$ cat config.mk
export PLATFORM = asap7
export DESIGN_NAME = median_window_serializer
export DESIGN_NICKNAME = d
export VERILOG_FILES = /design/src/rtl/median_window_serializer.sv
export SDC_FILE = /design/constraint.sdc
export NUM_CORES = 1
export LEC_CHECK = 0
export CORE_MARGIN = 2
export CORE_UTILIZATION = 40
export CORNER = WC
export DETAILED_ROUTE_END_ITERATION = 16
export DONT_BUFFER_PORTS = 1
export PLACE_DENSITY = 0.59
export SETUP_SLACK_MARGIN = 10.0
export SLEW_MARGIN = 10
export SYNTH_ARGS = -nofsm -noshare
export SYNTH_HDL_FRONTEND = slang
export SYNTH_SLANG_ARGS = --single-unit
$ cat constraint.sdc
# times in ps, capacitances in fF
create_clock -name CLK -period 1210 [get_ports CLK]
set_input_delay 0 -clock CLK [delete_from_list [all_inputs] [get_ports CLK]]
set_output_delay 0 -clock CLK [all_outputs]
set_load 1 [all_outputs]
$ cat src/rtl/median_window_serializer.sv
// Median stage feeder: buffers two image lines, builds the 3x3 neighbourhood
// of each interior pixel and streams it as a 9-word burst, then waits for DSO.
module median_window_serializer #(
   parameter int TAILLE = 8,
   parameter int WIDTH  = 16
) (
   input  logic              CLK,
   input  logic              RST,
   input  logic [TAILLE-1:0] PIX_IN,
   input  logic              PIX_VALID,
   input  logic              PIX_SOF,
   output logic              PIX_READY,
   output logic              DSI,
   output logic [TAILLE-1:0] DO,
   input  logic              DSO
);

   localparam int CW = (WIDTH > 1) ? $clog2(WIDTH) : 1;
   localparam logic [CW-1:0] LAST_COL = CW'(WIDTH - 1);

   typedef enum logic [1:0] {
      ST_ACCEPT,
      ST_SEND,
      ST_WAIT
   } state_t;

   state_t state;
   state_t state_next;

   logic [CW-1:0] col;
   logic [CW-1:0] pos_col;
   logic [CW-1:0] col_next;
   logic [1:0]    row;
   logic [1:0]    pos_row;
   logic [1:0]    row_next;
   logic [3:0]    k;
   logic          accept;
   logic          complete;

   logic [TAILLE-1:0] linebuf1 [WIDTH];
   logic [TAILLE-1:0] linebuf2 [WIDTH];

   // Window words 0..8: top row left-to-right, middle row, bottom row.
   logic [TAILLE-1:0] win      [9];
   logic [TAILLE-1:0] win_next [9];

   assign PIX_READY = (state == ST_ACCEPT);
   assign DSI       = (state == ST_SEND);
   assign accept    = PIX_VALID && PIX_READY;

   // Position of the pixel being presented; SOF forces it to the frame origin.
   always_comb begin
      pos_col  = PIX_SOF ? '0 : col;
      pos_row  = PIX_SOF ? '0 : row;
      complete = (pos_col >= CW'(2)) && (pos_row == 2'd2);
      col_next = pos_col + CW'(1);
      row_next = pos_row;
      if (pos_col == LAST_COL) begin
         col_next = '0;
         if (pos_row != 2'd2) begin
            row_next = pos_row + 2'd1;
         end
      end
   end

   always_comb begin
      for (int r = 0; r < 3; r++) begin
         win_next[r*3]     = win[r*3+1];
         win_next[r*3 + 1] = win[r*3+2];
         win_next[r*3 + 2] = win[r*3+2];
      end
      win_next[2] = linebuf2[pos_col];
      win_next[5] = linebuf1[pos_col];
      win_next[8] = PIX_IN;
   end

   always_comb begin
      state_next = state;
      case (state)
         ST_ACCEPT: begin
            if (accept && complete) begin
               state_next = ST_SEND;
            end
         end
         ST_SEND: begin
            if (k == 4'd8) begin
               state_next = ST_WAIT;
            end
         end
         ST_WAIT: begin
            if (DSO) begin
               state_next = ST_ACCEPT;
            end
         end
         default: state_next = ST_ACCEPT;
      endcase
   end

   always_ff @(posedge CLK or posedge RST) begin
      if (RST) begin
         state <= ST_ACCEPT;
      end else begin
         state <= state_next;
      end
   end

   // The first burst word is loaded on the accepting edge so DSI and DO rise together.
   always_ff @(posedge CLK or posedge RST) begin
      if (RST) begin
         col <= '0;
         row <= '0;
         k   <= '0;
         DO  <= '0;
      end else begin
         if (accept) begin
            col <= col_next;
            row <= row_next;
         end
         if (accept && complete) begin
            DO <= win_next[0];
            k  <= '0;
         end else if (state == ST_SEND) begin
            if (k == 4'd8) begin
               k <= '0;
            end else begin
               k  <= k + 4'd1;
               DO <= win[k + 4'd1];
            end
         end
      end
   end

   always_ff @(posedge CLK) begin
      if (accept) begin
         linebuf2[pos_col] <= linebuf1[pos_col];
         linebuf1[pos_col] <= PIX_IN;
         for (int i = 0; i < 9; i++) begin
            win[i] <= win_next[i];
         end
      end
   end

endmodule
# Yosys cells after proc, flatten, opt, wreduce, memory -nomap -nowiden
# Memories as Yosys holds them, arrays and structs flattened.
# Index checks and enable logic that the tools add are counted.
# Widths: inputs -> output; s select.
word_totals:
  regBits: 20
  ram_bits: 328
  output_inout_bits: 10
  elab_cells: 46
  mem_count: 3
mem_list:
  columns: ["memory", "words", "width", "read_ports", "rd_ports_with_merged_regs", "write_ports", "line_no", "source"]
  rows:
  - ["linebuf1", 16, 8, 1, 0, 1, "40", "logic [TAILLE-1:0] linebuf1 [WIDTH];"]
  - ["linebuf2", 16, 8, 1, 0, 1, "41", "logic [TAILLE-1:0] linebuf2 [WIDTH];"]
  - ["win", 9, 8, 7, 0, 9, "44", "logic [TAILLE-1:0] win [9];"]
op_classes:
  n_mux: 17
  n_reduce_logical: 7
  magnitude_cmp: 1
  addsub: 3
  n_eq_ne: 10
ops:
  columns: ["cell", "n"]
  rows:
  - ["$mux 8", 3]
  - ["$mux 4", 5]
  - ["$mux 2", 6]
  - ["$add 4x1->4 const B", 2]
  - ["$eq 4x4->1 const B", 2]
  - ["$ne 2x2->1 const B", 3]
  - ["$pmux 2 s3", 1]
  - ["$eq 2x2->1 const B", 2]
  - ["$ge 4x2->1 const B", 1]
  - ["$ne 2x1->1 const B", 2]
  - ["$logic_and 1x1->1", 3]
  - ["$reduce_and 3->1", 1]
  - ["$add 2x1->2 const B", 1]
  - ["$eq 2x1->1 const B", 1]
  - ["$logic_not 2->1", 1]
  - ["$mux 1", 2]
  - ["$reduce_and 2->1", 1]
  - ["$reduce_bool 2->1", 1]

# Logic depth before layout (Yosys ltp)
# Gate-level depths: netlist of the first run.
depth:
  depth_word: 6
  depth_mapped: 9
  mapped_depth_nobuf: 6

# Worst setup path before layout of the first run
# No wires, ideal clock.
synth_path:
  kind: "reg-to-reg"
  from: "register col[3]"
  to: "memory linebuf2[10][4]"
  path_buffers: 3
  path_slack_ps: 760.5
  path_stages_with_launch: 7
  t_required_ps: 1180.9
  synth_period_minus_slack_ps: 449.5
  arrival_time_ps: 420.3
  cell_sequence: "DFFASRHQNx1 > BUFx2 > OR2x2 > BUFx2 > BUFx2 > AOI221x1 > OA21x2"
synth_via:
  elab_chain_cells: 2
synth_lines:
  columns: ["element", "line_no", "source"]
  rows:
  - ["from (decl)", "30", "logic [CW-1:0] col;"]
  - ["from (signal assigned)", "116", "col <= col_next;"]
  - ["$mux 4 *", "53", "pos_col = PIX_SOF ? '0 : col;"]
  - ["$mem_v2 16x8", null, null]
  - ["to (decl)", "41", null]
# Every way passes the cells marked *; elsewhere a longest branch is shown, timed or not.

# Final worst setup path of the first run
layout_path:
  from: "register col[0]"
  to: "memory linebuf1[0][3]"
layout_via:
  elab_chain_cells: 1
layout_lines:
  columns: ["element", "line_no"]
  rows:
  - ["$mux 4", "53"]
  - ["to (decl)", "40"]
# Every way passes these cells.

==> results_dict.tcl, run 1 <==
set metrics [dict create \
    status "finished, final reports clean" \
    cts_tree "done" \
    antennaDiodeCount 0 \
    syn_area_um2 241.5 \
    ios 23 \
    synth_cell_types 43 \
    yosysWarnings 8 \
    grt_use_total 0.07868 \
    setup_violations 0 \
    period_share 0.5395 \
    syn2layout_area_growth_pct 3.760 \
    cp-end-kind "flip-flop" \
    io_buffer_count 0 \
    cellPowerDensity_mw_per_mm2 3983 \
    clkLatencyLatePin_ps 132 \
    period_needed_ps 652.8 \
    finalPower_mw 0.9983 \
    finClkSkew_ps 14.69 \
    synth_top_cell_by_area "DFFHQNx1" \
    postLayoutCoreUtil 0.4207 \
    hold_violations 0 \
    via_per_inst 8.070 \
    hold_buffers 61 \
    routedWlPerCell_um 2.792 \
    seq_area_frac_synth 0.4274 \
    ant_nets 0 \
    drc 0 \
    critPathSlowestCell "AND3x1" \
    rows 90 \
    vias 15910 \
    drive_above_1_share 0.3181 \
    die_x_um 28.57 \
    cts_setup_buffers 0 \
    cts.path.max_buffers 3 \
    worstSetupPathType "reg -> reg" \
    arrival_ps 780 \
    crit_required_ps 1337 \
    max_freq_mhz 1532 \
    die_h_um 28.57 \
    cts_root_buf "BUFx8" \
    r2r_end "linebuf1[0][3]" \
    slew_headroom 0.1957 \
    m3WireLength_um 2610 \
    final_area_um2 250.6 \
    crit_fanout 71 \
    syn_inst 1801 \
    grt_pass1_wl_um 8284 \
    m4_length_um 398 \
    synth.area.top_cells "DFFHQNx1 40%, NAND2x1 10%, OA21x2 9.5%, AO21x1 5.1%, BUFx2 3.5%" \
    start_util 0.4055 \
    yosysTopAreaCellShare 0.3960 \
    hpwl_um 3350 \
    clock-sinks 348 \
    startpoint_type "flip-flop" \
    setup_ws_ps 557.2 \
    synth-seq-cells 348 \
    finalNetCount 1791 \
    dpl_cell_area_um2 237.5 \
    grt_start_max_net_pins 75 \
    clk_pin_slew_ps 26 \
    maxCapViolCount 0 \
    tightest_slew_ps 257.4 \
    yosys_most_used_dff "DFFHQNx1" \
    numCtsBuffers 21 \
    coreArea_um2 595.7 \
    finalSetupTns_ps 0 \
    critPathLaunch "col[0]" \
    peakVddDrop_mv 1.243 \
    routed_wl_um 5505 \
    rr_startpoint "col[0]" \
    setup.worst_path.end "linebuf1[0][3]" \
    gp_congestion 0.5586 \
    dieArea_um2 816.4 \
    drt_pre_antenna_iters 4 \
    overflow 0 \
    async_flop_share 0.05747 \
    maxSlewViolCount 0 \
    cts-resized-gates 0 \
    leakage_nw 3004 \
    cp_cell_sequence "BUFx6f -> AO21x1 -> AND3x1 -> NOR2x1 -> AO21x1 -> BUFx2" \
    top_layer_used "M5" \
    hp-class "in -> reg" \
    ff2ff_path_depth 6 \
    avgSynthCellArea_um2 0.1341 \
    ctsHtreeMaxLevel 1 \
    slowest_delay_ps 148 \
    grt_pass1_vias 13970 \
    post-place-ws_ps 566.5 \
    reg2reg_slack_ps 557 \
    rsz0062_at_grt "no" \
    cpMostUsedCell "AO21x1" \
    drtIter0Drc 335 \
    wl_m2_um 2419 \
]
[layout by cell type (no fill, tap or decap), types with 3 or more instances in the layout]
master       Yosys  final
OAI21x1         37     37
BUFx10           0      4
DFFASRHQNx1     20     20
OA31x2          16     16
AOI211x1         8      8
AO21x1         140    140
DFFHQNx1       328    328
AND2x2          90     90
BUFx2          117     87
BUFx8            0      3
BUFx5            0      3
NAND2x1        281    281
BUFx4f           3      4
OR2x2           32     32
INVx3            1      4
INVx1           96     95
AOI221x1        16     16
TIEHIx1          1     20
OR4x1           14     14
AOI21x1         25     25
AND4x1          27     27
OAI22x1          3      3
AO32x1           8      8
OR5x1            3      3
OR3x1           58     58
BUFx16f          0     18
AND3x1          41     41
OA21x2         226    226
OA211x2         47     47
NOR2x1          65     65
AO221x1         22     22
OA22x2           4      4
OA222x2          8      8
AO22x1           9      9
AO211x2          8      8
[registers in the layout, summed over array words and instances, names as in the netlist]
| signal | count |
|---|---|
| linebuf1 | 128 |
| linebuf2 | 128 |
| win | 72 |
| DO | 8 |
| col | 4 |
| k | 4 |
| row | 2 |
| state | 2 |
[cell type report]
cell class | instances | area (um^2)
multi-input cells | 1198 | 121.5
well taps | 180 | 5.249
tie cells | 20 | 0.8748
flip-flops and latches | 348 | 103.2
clock buffers | 33 | 8.238
fillers | 2817 | 345.1
inverters | 99 | 4.418
repair buffers | 90 | 6.794
clock inverters | 4 | 0.3499
[critical path: cells and delay by family, from the launching register on]
kind | cells | cell delay [ps]
flip-flops | 1 | 144
buffers and inverters | 2 | 134
AO/OA/AOI/OAI | 2 | 145
AND/OR/NAND/NOR | 2 | 193
[synthesized netlist by cell type (4+ instances only)]
| cell | number |
|---|---|
| OA21x2 | 226 |
| AO221x1 | 22 |
| BUFx6f | 5 |
| BUFx2 | 117 |
| NAND2x1 | 281 |
| AO211x2 | 8 |
| AND4x1 | 27 |
| OR2x2 | 32 |
| OA22x2 | 4 |
| OR3x1 | 58 |
| AOI211x1 | 8 |
| NOR2x1 | 65 |
| OAI21x1 | 37 |
| AOI21x1 | 25 |
| AOI221x1 | 16 |
| DFFHQNx1 | 328 |
| OA31x2 | 16 |
| OA211x2 | 47 |
| AO22x1 | 9 |
| INVx1 | 96 |
| OA222x2 | 8 |
| AO32x1 | 8 |
| DFFASRHQNx1 | 20 |
| BUFx3 | 29 |
| AND2x2 | 90 |
| AND3x1 | 41 |
| OR4x1 | 14 |
| AO21x1 | 140 |
[worst min-delay path by stage]
stage / startpoint / end / slack, ps / cells after the start
5_1_grt: PIX_IN[4] / linebuf1[6][4] / 6 / 5
3_5_place_dp: PIX_IN[0] / linebuf1[2][0] / 15 / 1
4_1_cts: PIX_IN[2] / linebuf1[1][2] / 0.1 / 5
2_1_floorplan: PIX_IN[6] / linebuf1[10][6] / 13 / 1
3_3_place_gp: PIX_IN[0] / linebuf1[2][0] / 15 / 1
6_report: PIX_IN[4] / linebuf1[6][4] / 7 / 5
[metal layers]
layer / vias to the layer above / global-route usage
M1: 6078 / -
M2: 9036 / 0.2028
M3: 746 / 0.1565
M4: 54 / 0.01279
M5: 0 / 0.008413
M6: 0 / 0
M7: - / 0
[through the flow]
| stage | hold WS [ps] | instances |
|---|---|---|
| global route | 6.029 | 1972 |
| global placement | 15.01 | 1872 |
| floorplan | 12.72 | 1820 |
| detailed placement | 15.18 | 1872 |
| CTS | 0.1180 | 1970 |
| finish | 6.695 | 1972 |
[power by group]
group	internal, mW	switching [mW]
logic	0.173	0.153
registers	0.406	0.0559
clock network	0.112	0.0949
total	0.691	0.304
[cell families after synthesis]
group                  Yosys count  synth area share
buffers and inverters          254           0.06954
flip-flops                     348            0.4274
AO/OA/AOI/OAI                  579            0.2740
XOR/XNOR                         2          0.001328
other                            1         0.0001811
AND/OR/NAND/NOR                617            0.2276
Note: power is estimated with default switching activity, not from simulation.
==> run 2, diff against run 1 <==
Settings changed: PLACE_DENSITY 0.59 to 0.61.
Clock period 1210 ps to 590 ps, I/O delays scaled along.
==> run 2 against run 1 <==
Die area did not move. Routed wire length decreased by 4.1%. Count of clock-buffer cells in the layout is 3 lower. Sequential cell count unchanged. Critical path type unchanged. Combinational power rose by 100%. Sequential share of layout area is 0.54 points lower. Worst hold slack worse by 3.7 ps. Critical endpoint is now linebuf2[6][5]. Clock skew shrank 1.1 ps. Setup slack got worse by 510 ps. Register-to-register slack worse by 510 ps. Total power up 110%. Critical path depth is the same. Highest routed layer unchanged.
==> results_dict.tcl, run 2 (same netlist as run 1, synthesis figures left out) <==
set metrics [dict create \
    die_h_um 28.57 \
    routed_wl_um 5278 \
    syn2layout_area_growth_pct 5.143 \
    io_buffer_count 0 \
    slew_headroom 0.2538 \
    startpoint_type "flip-flop" \
    clkLatencyLatePin_ps 131 \
    grt_pass1_wl_um 8006 \
    reg2reg_slack_ps 49 \
    drt_pre_antenna_iters 4 \
    m3WireLength_um 2505 \
    arrival_ps 642 \
    vias 16050 \
    grt_pass1_vias 14030 \
    coreArea_um2 595.7 \
    r2r_end "linebuf2[6][5]" \
    reg_top3 "linebuf1 x128, linebuf2 x128, win x72" \
    status "finished, final reports clean" \
    drive_above_1_share 0.3310 \
    start_util 0.4055 \
    setup_ws_ps 48.92 \
    rsz0062_at_grt "no" \
    ios 23 \
    finalNetCount 1826 \
    clock-sinks 348 \
    min_from "PIX_IN[1]" \
    crit_required_ps 691 \
    antennaDiodeCount 0 \
    hold_ws_ps 2.987 \
    die_x_um 28.57 \
    routedWlPerCell_um 2.632 \
    peakVddDrop_mv 3.177 \
    grt_use_total 0.07510 \
    numCtsBuffers 21 \
    hold_violations 0 \
    clk_pin_slew_ps 26 \
    ctsHtreeMaxLevel 1 \
    cts.path.max_buffers 3 \
    drtIter0Drc 320 \
    mostFrequentLayoutCells "328 x DFFHQNx1, 281 x NAND2x1, 226 x OA21x2, 139 x AO21x1, 104 x BUFx2" \
    cellPowerDensity_mw_per_mm2 8063 \
    maxCapViolCount 0 \
    setup_violations 0 \
    holdPathEnd "linebuf1[1][1]" \
    tightest_slew_ps 238.8 \
    finClkSkew_ps 13.55 \
    maxSlewViolCount 0 \
    dieArea_um2 816.4 \
    overflow 0 \
    cts_tree "done" \
    cp-end-kind "flip-flop" \
    leakage_nw 3094 \
    worstSetupPathType "reg -> reg" \
    drc 0 \
    hpwl_um 3326 \
    period_share 0.9171 \
    crit_fanout 44 \
    gp_congestion 0.5621 \
    place_inst 1912 \
    ant_nets 0 \
    rows 90 \
    post-place-ws_ps 50.86 \
    final_common_cell "DFFHQNx1" \
    ff2ff_path_depth 6 \
    holdPathStages 5 \
    period_needed_ps 541.1 \
    via_per_inst 8.005 \
    fin_cells 2005 \
    cts_setup_buffers 0 \
    rr_startpoint "col[1]" \
    hp-class "in -> reg" \
    grt_start_max_net_pins 51 \
    cts_root_buf "BUFx8" \
    wl_m2_um 2336 \
    m4_length_um 353 \
    max_freq_mhz 1848 \
    finalSetupTns_ps 0 \
]
run 2: changes by cell type in the layout (fill, tap and decap cells not counted), moves of 2 or more:
cell / previous run / this run
BUFx6f: 1 / 6
BUFx4f: 4 / 2
BUFx3: 2 / 11
BUFx10: 4 / 1
BUFx24: 1 / 3
BUFx5: 3 / 6
BUFx2: 87 / 104
run 2: repair_timing:
item | CTS | global route
endpoints found under the hold margin | 175 | 0
hold buffers | 58 | 0
resized for setup | 0 | 1
setup endpoints to repair | 0 | 1
run 2: area by class of cell:
type,instances,area [um^2]
tap,180,5.249
fill,2766,341.8
clock inverter,5,0.4374
tie,20,0.8748
sequential,348,103.2
timing repair buffer,125,9.973
multi-input combinational,1198,121.5
clock buffer,30,8.296
inverter,99,4.418
run 2: worst max path at each step:
stage                       from               to  cells past startpoint
after floorplan           col[3]  linebuf2[10][4]                      6
after global placement    col[0]        win[5][2]                      6
after detailed placement  col[0]        win[5][3]                      6
after CTS                 col[0]   linebuf1[0][4]                      7
after global routing      col[1]   linebuf2[6][2]                      6
final                     col[1]   linebuf2[6][5]                      6
run 2: stage by stage:
stage / utilization / area [um^2] / total power, mW
global placement: 0.4045 / 241.0 / 1.615
finish: 0.4263 / 254.0 / 2.048
global route: 0.4263 / 254.0 / 2.112
detailed placement: 0.4045 / 241.0 / 1.619
floorplan: - / 242.4 / 1.549
CTS: 0.4263 / 254.0 / 2.053
run 2: worst max-delay path, stage by stage (launching register included):
cell,delay (ps)
DFFASRHQNx1,94
BUFx6f,60
NOR2x1,83
AND3x2,108
NAND2x2,87
NAND2x1,38
OA21x2,38
run 2: report_power, final:
group	switching, mW	leakage (nW)	internal (mW)
registers	0.116	1100	0.833
logic	0.308	1800	0.360
clock network	0.192	186	0.236
total	0.616	3090	1.43
run 2: per-layer routing:
| metal | vias to the layer above | GRT usage | part of all wire |
|---|---|---|---|
| M3 | 703 | 0.1488 | 0.47 |
| M7 | - | 0 | 0 |
| M5 | 0 | 0.008797 | 0.016 |
| M2 | 9157 | 0.1957 | 0.44 |
| M6 | 0 | 0 | 0 |
| M4 | 45 | 0.009710 | 0.067 |
| M1 | 6146 | - | - |
==> run 3, diff against run 2 <==
Settings changed: CORE_MARGIN 2 to 1.
==> run 3 against run 2 <==
The run now ends with hold timing unresolved. First-iteration DRC count is 0.63% higher. Critical endpoint is now win[5][3]. Critical path type unchanged. Sequential cell count stayed put. Setup slack worse by 34 ps.
==> results_dict.tcl, run 3 (same netlist as run 1, synthesis figures left out) <==
set metrics [dict create \
    finalNetCount 1832 \
    multi_input_area_um2 121.5 \
    grt_start_max_net_pins 63 \
    dieArea_um2 706.1 \
    clkLatencyLatePin_ps 135 \
    drive_above_1_share 0.3333 \
    max_freq_mhz 1739 \
    overflow 0 \
    maxCapViolCount 0 \
    clock-sinks 348 \
    hp-class "in -> reg" \
    finalPower_mw 2.050 \
    peakVddDrop_mv 3.064 \
    numCtsBuffers 21 \
    grt_use_total 0.08948 \
    crit_required_ps 709 \
    regArea_um2 103.2 \
    coreArea_um2 595.7 \
    fillerInstances 2797 \
    routed_wl_um 5313 \
    start_util 0.4055 \
    via_per_inst 8.001 \
    drc 0 \
    hold_violations 2 \
    startpoint_type "flip-flop" \
    postLayoutCoreUtil 0.4273 \
    setup_violations 0 \
    period_needed_ps 575.2 \
    dpl_cell_area_um2 241.2 \
    cts_tree "done" \
    crit_fanout 45 \
    reg_top3 "linebuf1 x128, linebuf2 x128, win x72" \
    violations "hold timing" \
    final_area_um2 254.5 \
    slew_headroom 0.3214 \
    arrival_ps 694 \
    worstSetupPathType "reg -> reg" \
    cts.path.max_buffers 3 \
    fin_cells 2013 \
    syn2layout_area_growth_pct 5.378 \
    status "finished, violations left" \
    hold_buffers 61 \
    mostFrequentLayoutCells "328 x DFFHQNx1, 281 x NAND2x1, 226 x OA21x2, 140 x AO21x1, 107 x BUFx2" \
    hold_ws_ps -0.08332 \
    tightest_slew_ps 217.2 \
    io_buffer_count 0 \
    drt_pre_antenna_iters 4 \
    period_share 0.9749 \
    finClkSkew_ps 16.05 \
    gp_congestion 0.5739 \
    grt_pass1_wl_um 8094 \
    die_x_um 26.57 \
    drtIter0Drc 322 \
    cts_setup_buffers 0 \
    critPathSlowestCell "DFFASRHQNx1" \
    cpMostUsedCell "BUFx6f" \
    cts-resized-gates 0 \
    final_common_cell "DFFHQNx1" \
    rows 90 \
    place_inst 1914 \
    leakage_nw 3105 \
    clk_pin_slew_ps 23 \
    hpwl_um 3371 \
    die_h_um 26.57 \
    post-place-ws_ps 53.01 \
    vias 16110 \
    antennaDiodeCount 0 \
    cp_cell_sequence "BUFx6f -> BUFx6f -> NAND2x1 -> OA211x2 -> OA31x2 -> OR3x1 -> OA21x2" \
    cp-end-kind "flip-flop" \
    routedWlPerCell_um 2.639 \
    maxSlewViolCount 0 \
    cellPowerDensity_mw_per_mm2 8055 \
    rsz0062_at_grt "no" \
    ant_nets 0 \
    slowest_delay_ps 131 \
    setup_ws_ps 14.83 \
    ios 23 \
    ctsHtreeMaxLevel 1 \
    grt_pass1_vias 14280 \
    cts_root_buf "BUFx8" \
    finalSetupTns_ps 0 \
]
==> run 3: changes by cell type in the layout (fill, tap and decap cells not counted), sizes merged <==
cell	change
BUF	+9
INV	-1
==> run 3: cell type report <==
cell class | count | area share
multi-input combinational | 1198 | 0.4773
sequential | 348 | 0.4055
timing repair buffer | 131 | 0.04130
clock buffer | 33 | 0.03305
tap | 180 | 0.02062
inverter | 99 | 0.01736
tie | 20 | 0.003437
clock inverter | 4 | 0.001432
==> run 3: critical path: cells and delay by family (launching register included) <==
family	cells	cell delay [ps]
and+or+nand+nor	2	78
buffers and inverters	2	152
DFF	1	131
AOI/OAI and AO/OA	3	154
==> run 3: path summary, 6_finish.rpt <==
kind                       startpoint              to  slack [ps]  cells after the start
setup reg to reg               col[0]       win[5][3]          15                      7
hold / removal              PIX_IN[0]  linebuf1[6][0]       -0.08                      5
max in group asynchronous         RST           DO[0]         533                      6
min in group asynchronous         RST          col[1]           6                      6
setup / recovery               col[0]       win[5][3]          15                      7
hold reg to reg             win[6][6]       win[6][6]          81                      1
==> run 3: layer usage <==
layer / GRT usage / wire length, um / vias to the layer above / share of wire
M1: - / - / 6160 / -
M2: 0.2266 / 2256 / 9139 / 0.42
M3: 0.1785 / 2525 / 742 / 0.48
M4: 0.01624 / 420 / 65 / 0.079
M5: 0.01331 / 110 / 0 / 0.021
M6: 0 / 0 / 0 / 0
M7: 0 / 0 / - / 0
==> run 3: report_power, final <==
part           internal (mW)  switching [mW]
clock                  0.235           0.195
sequential             0.833           0.120
combinational          0.359           0.304
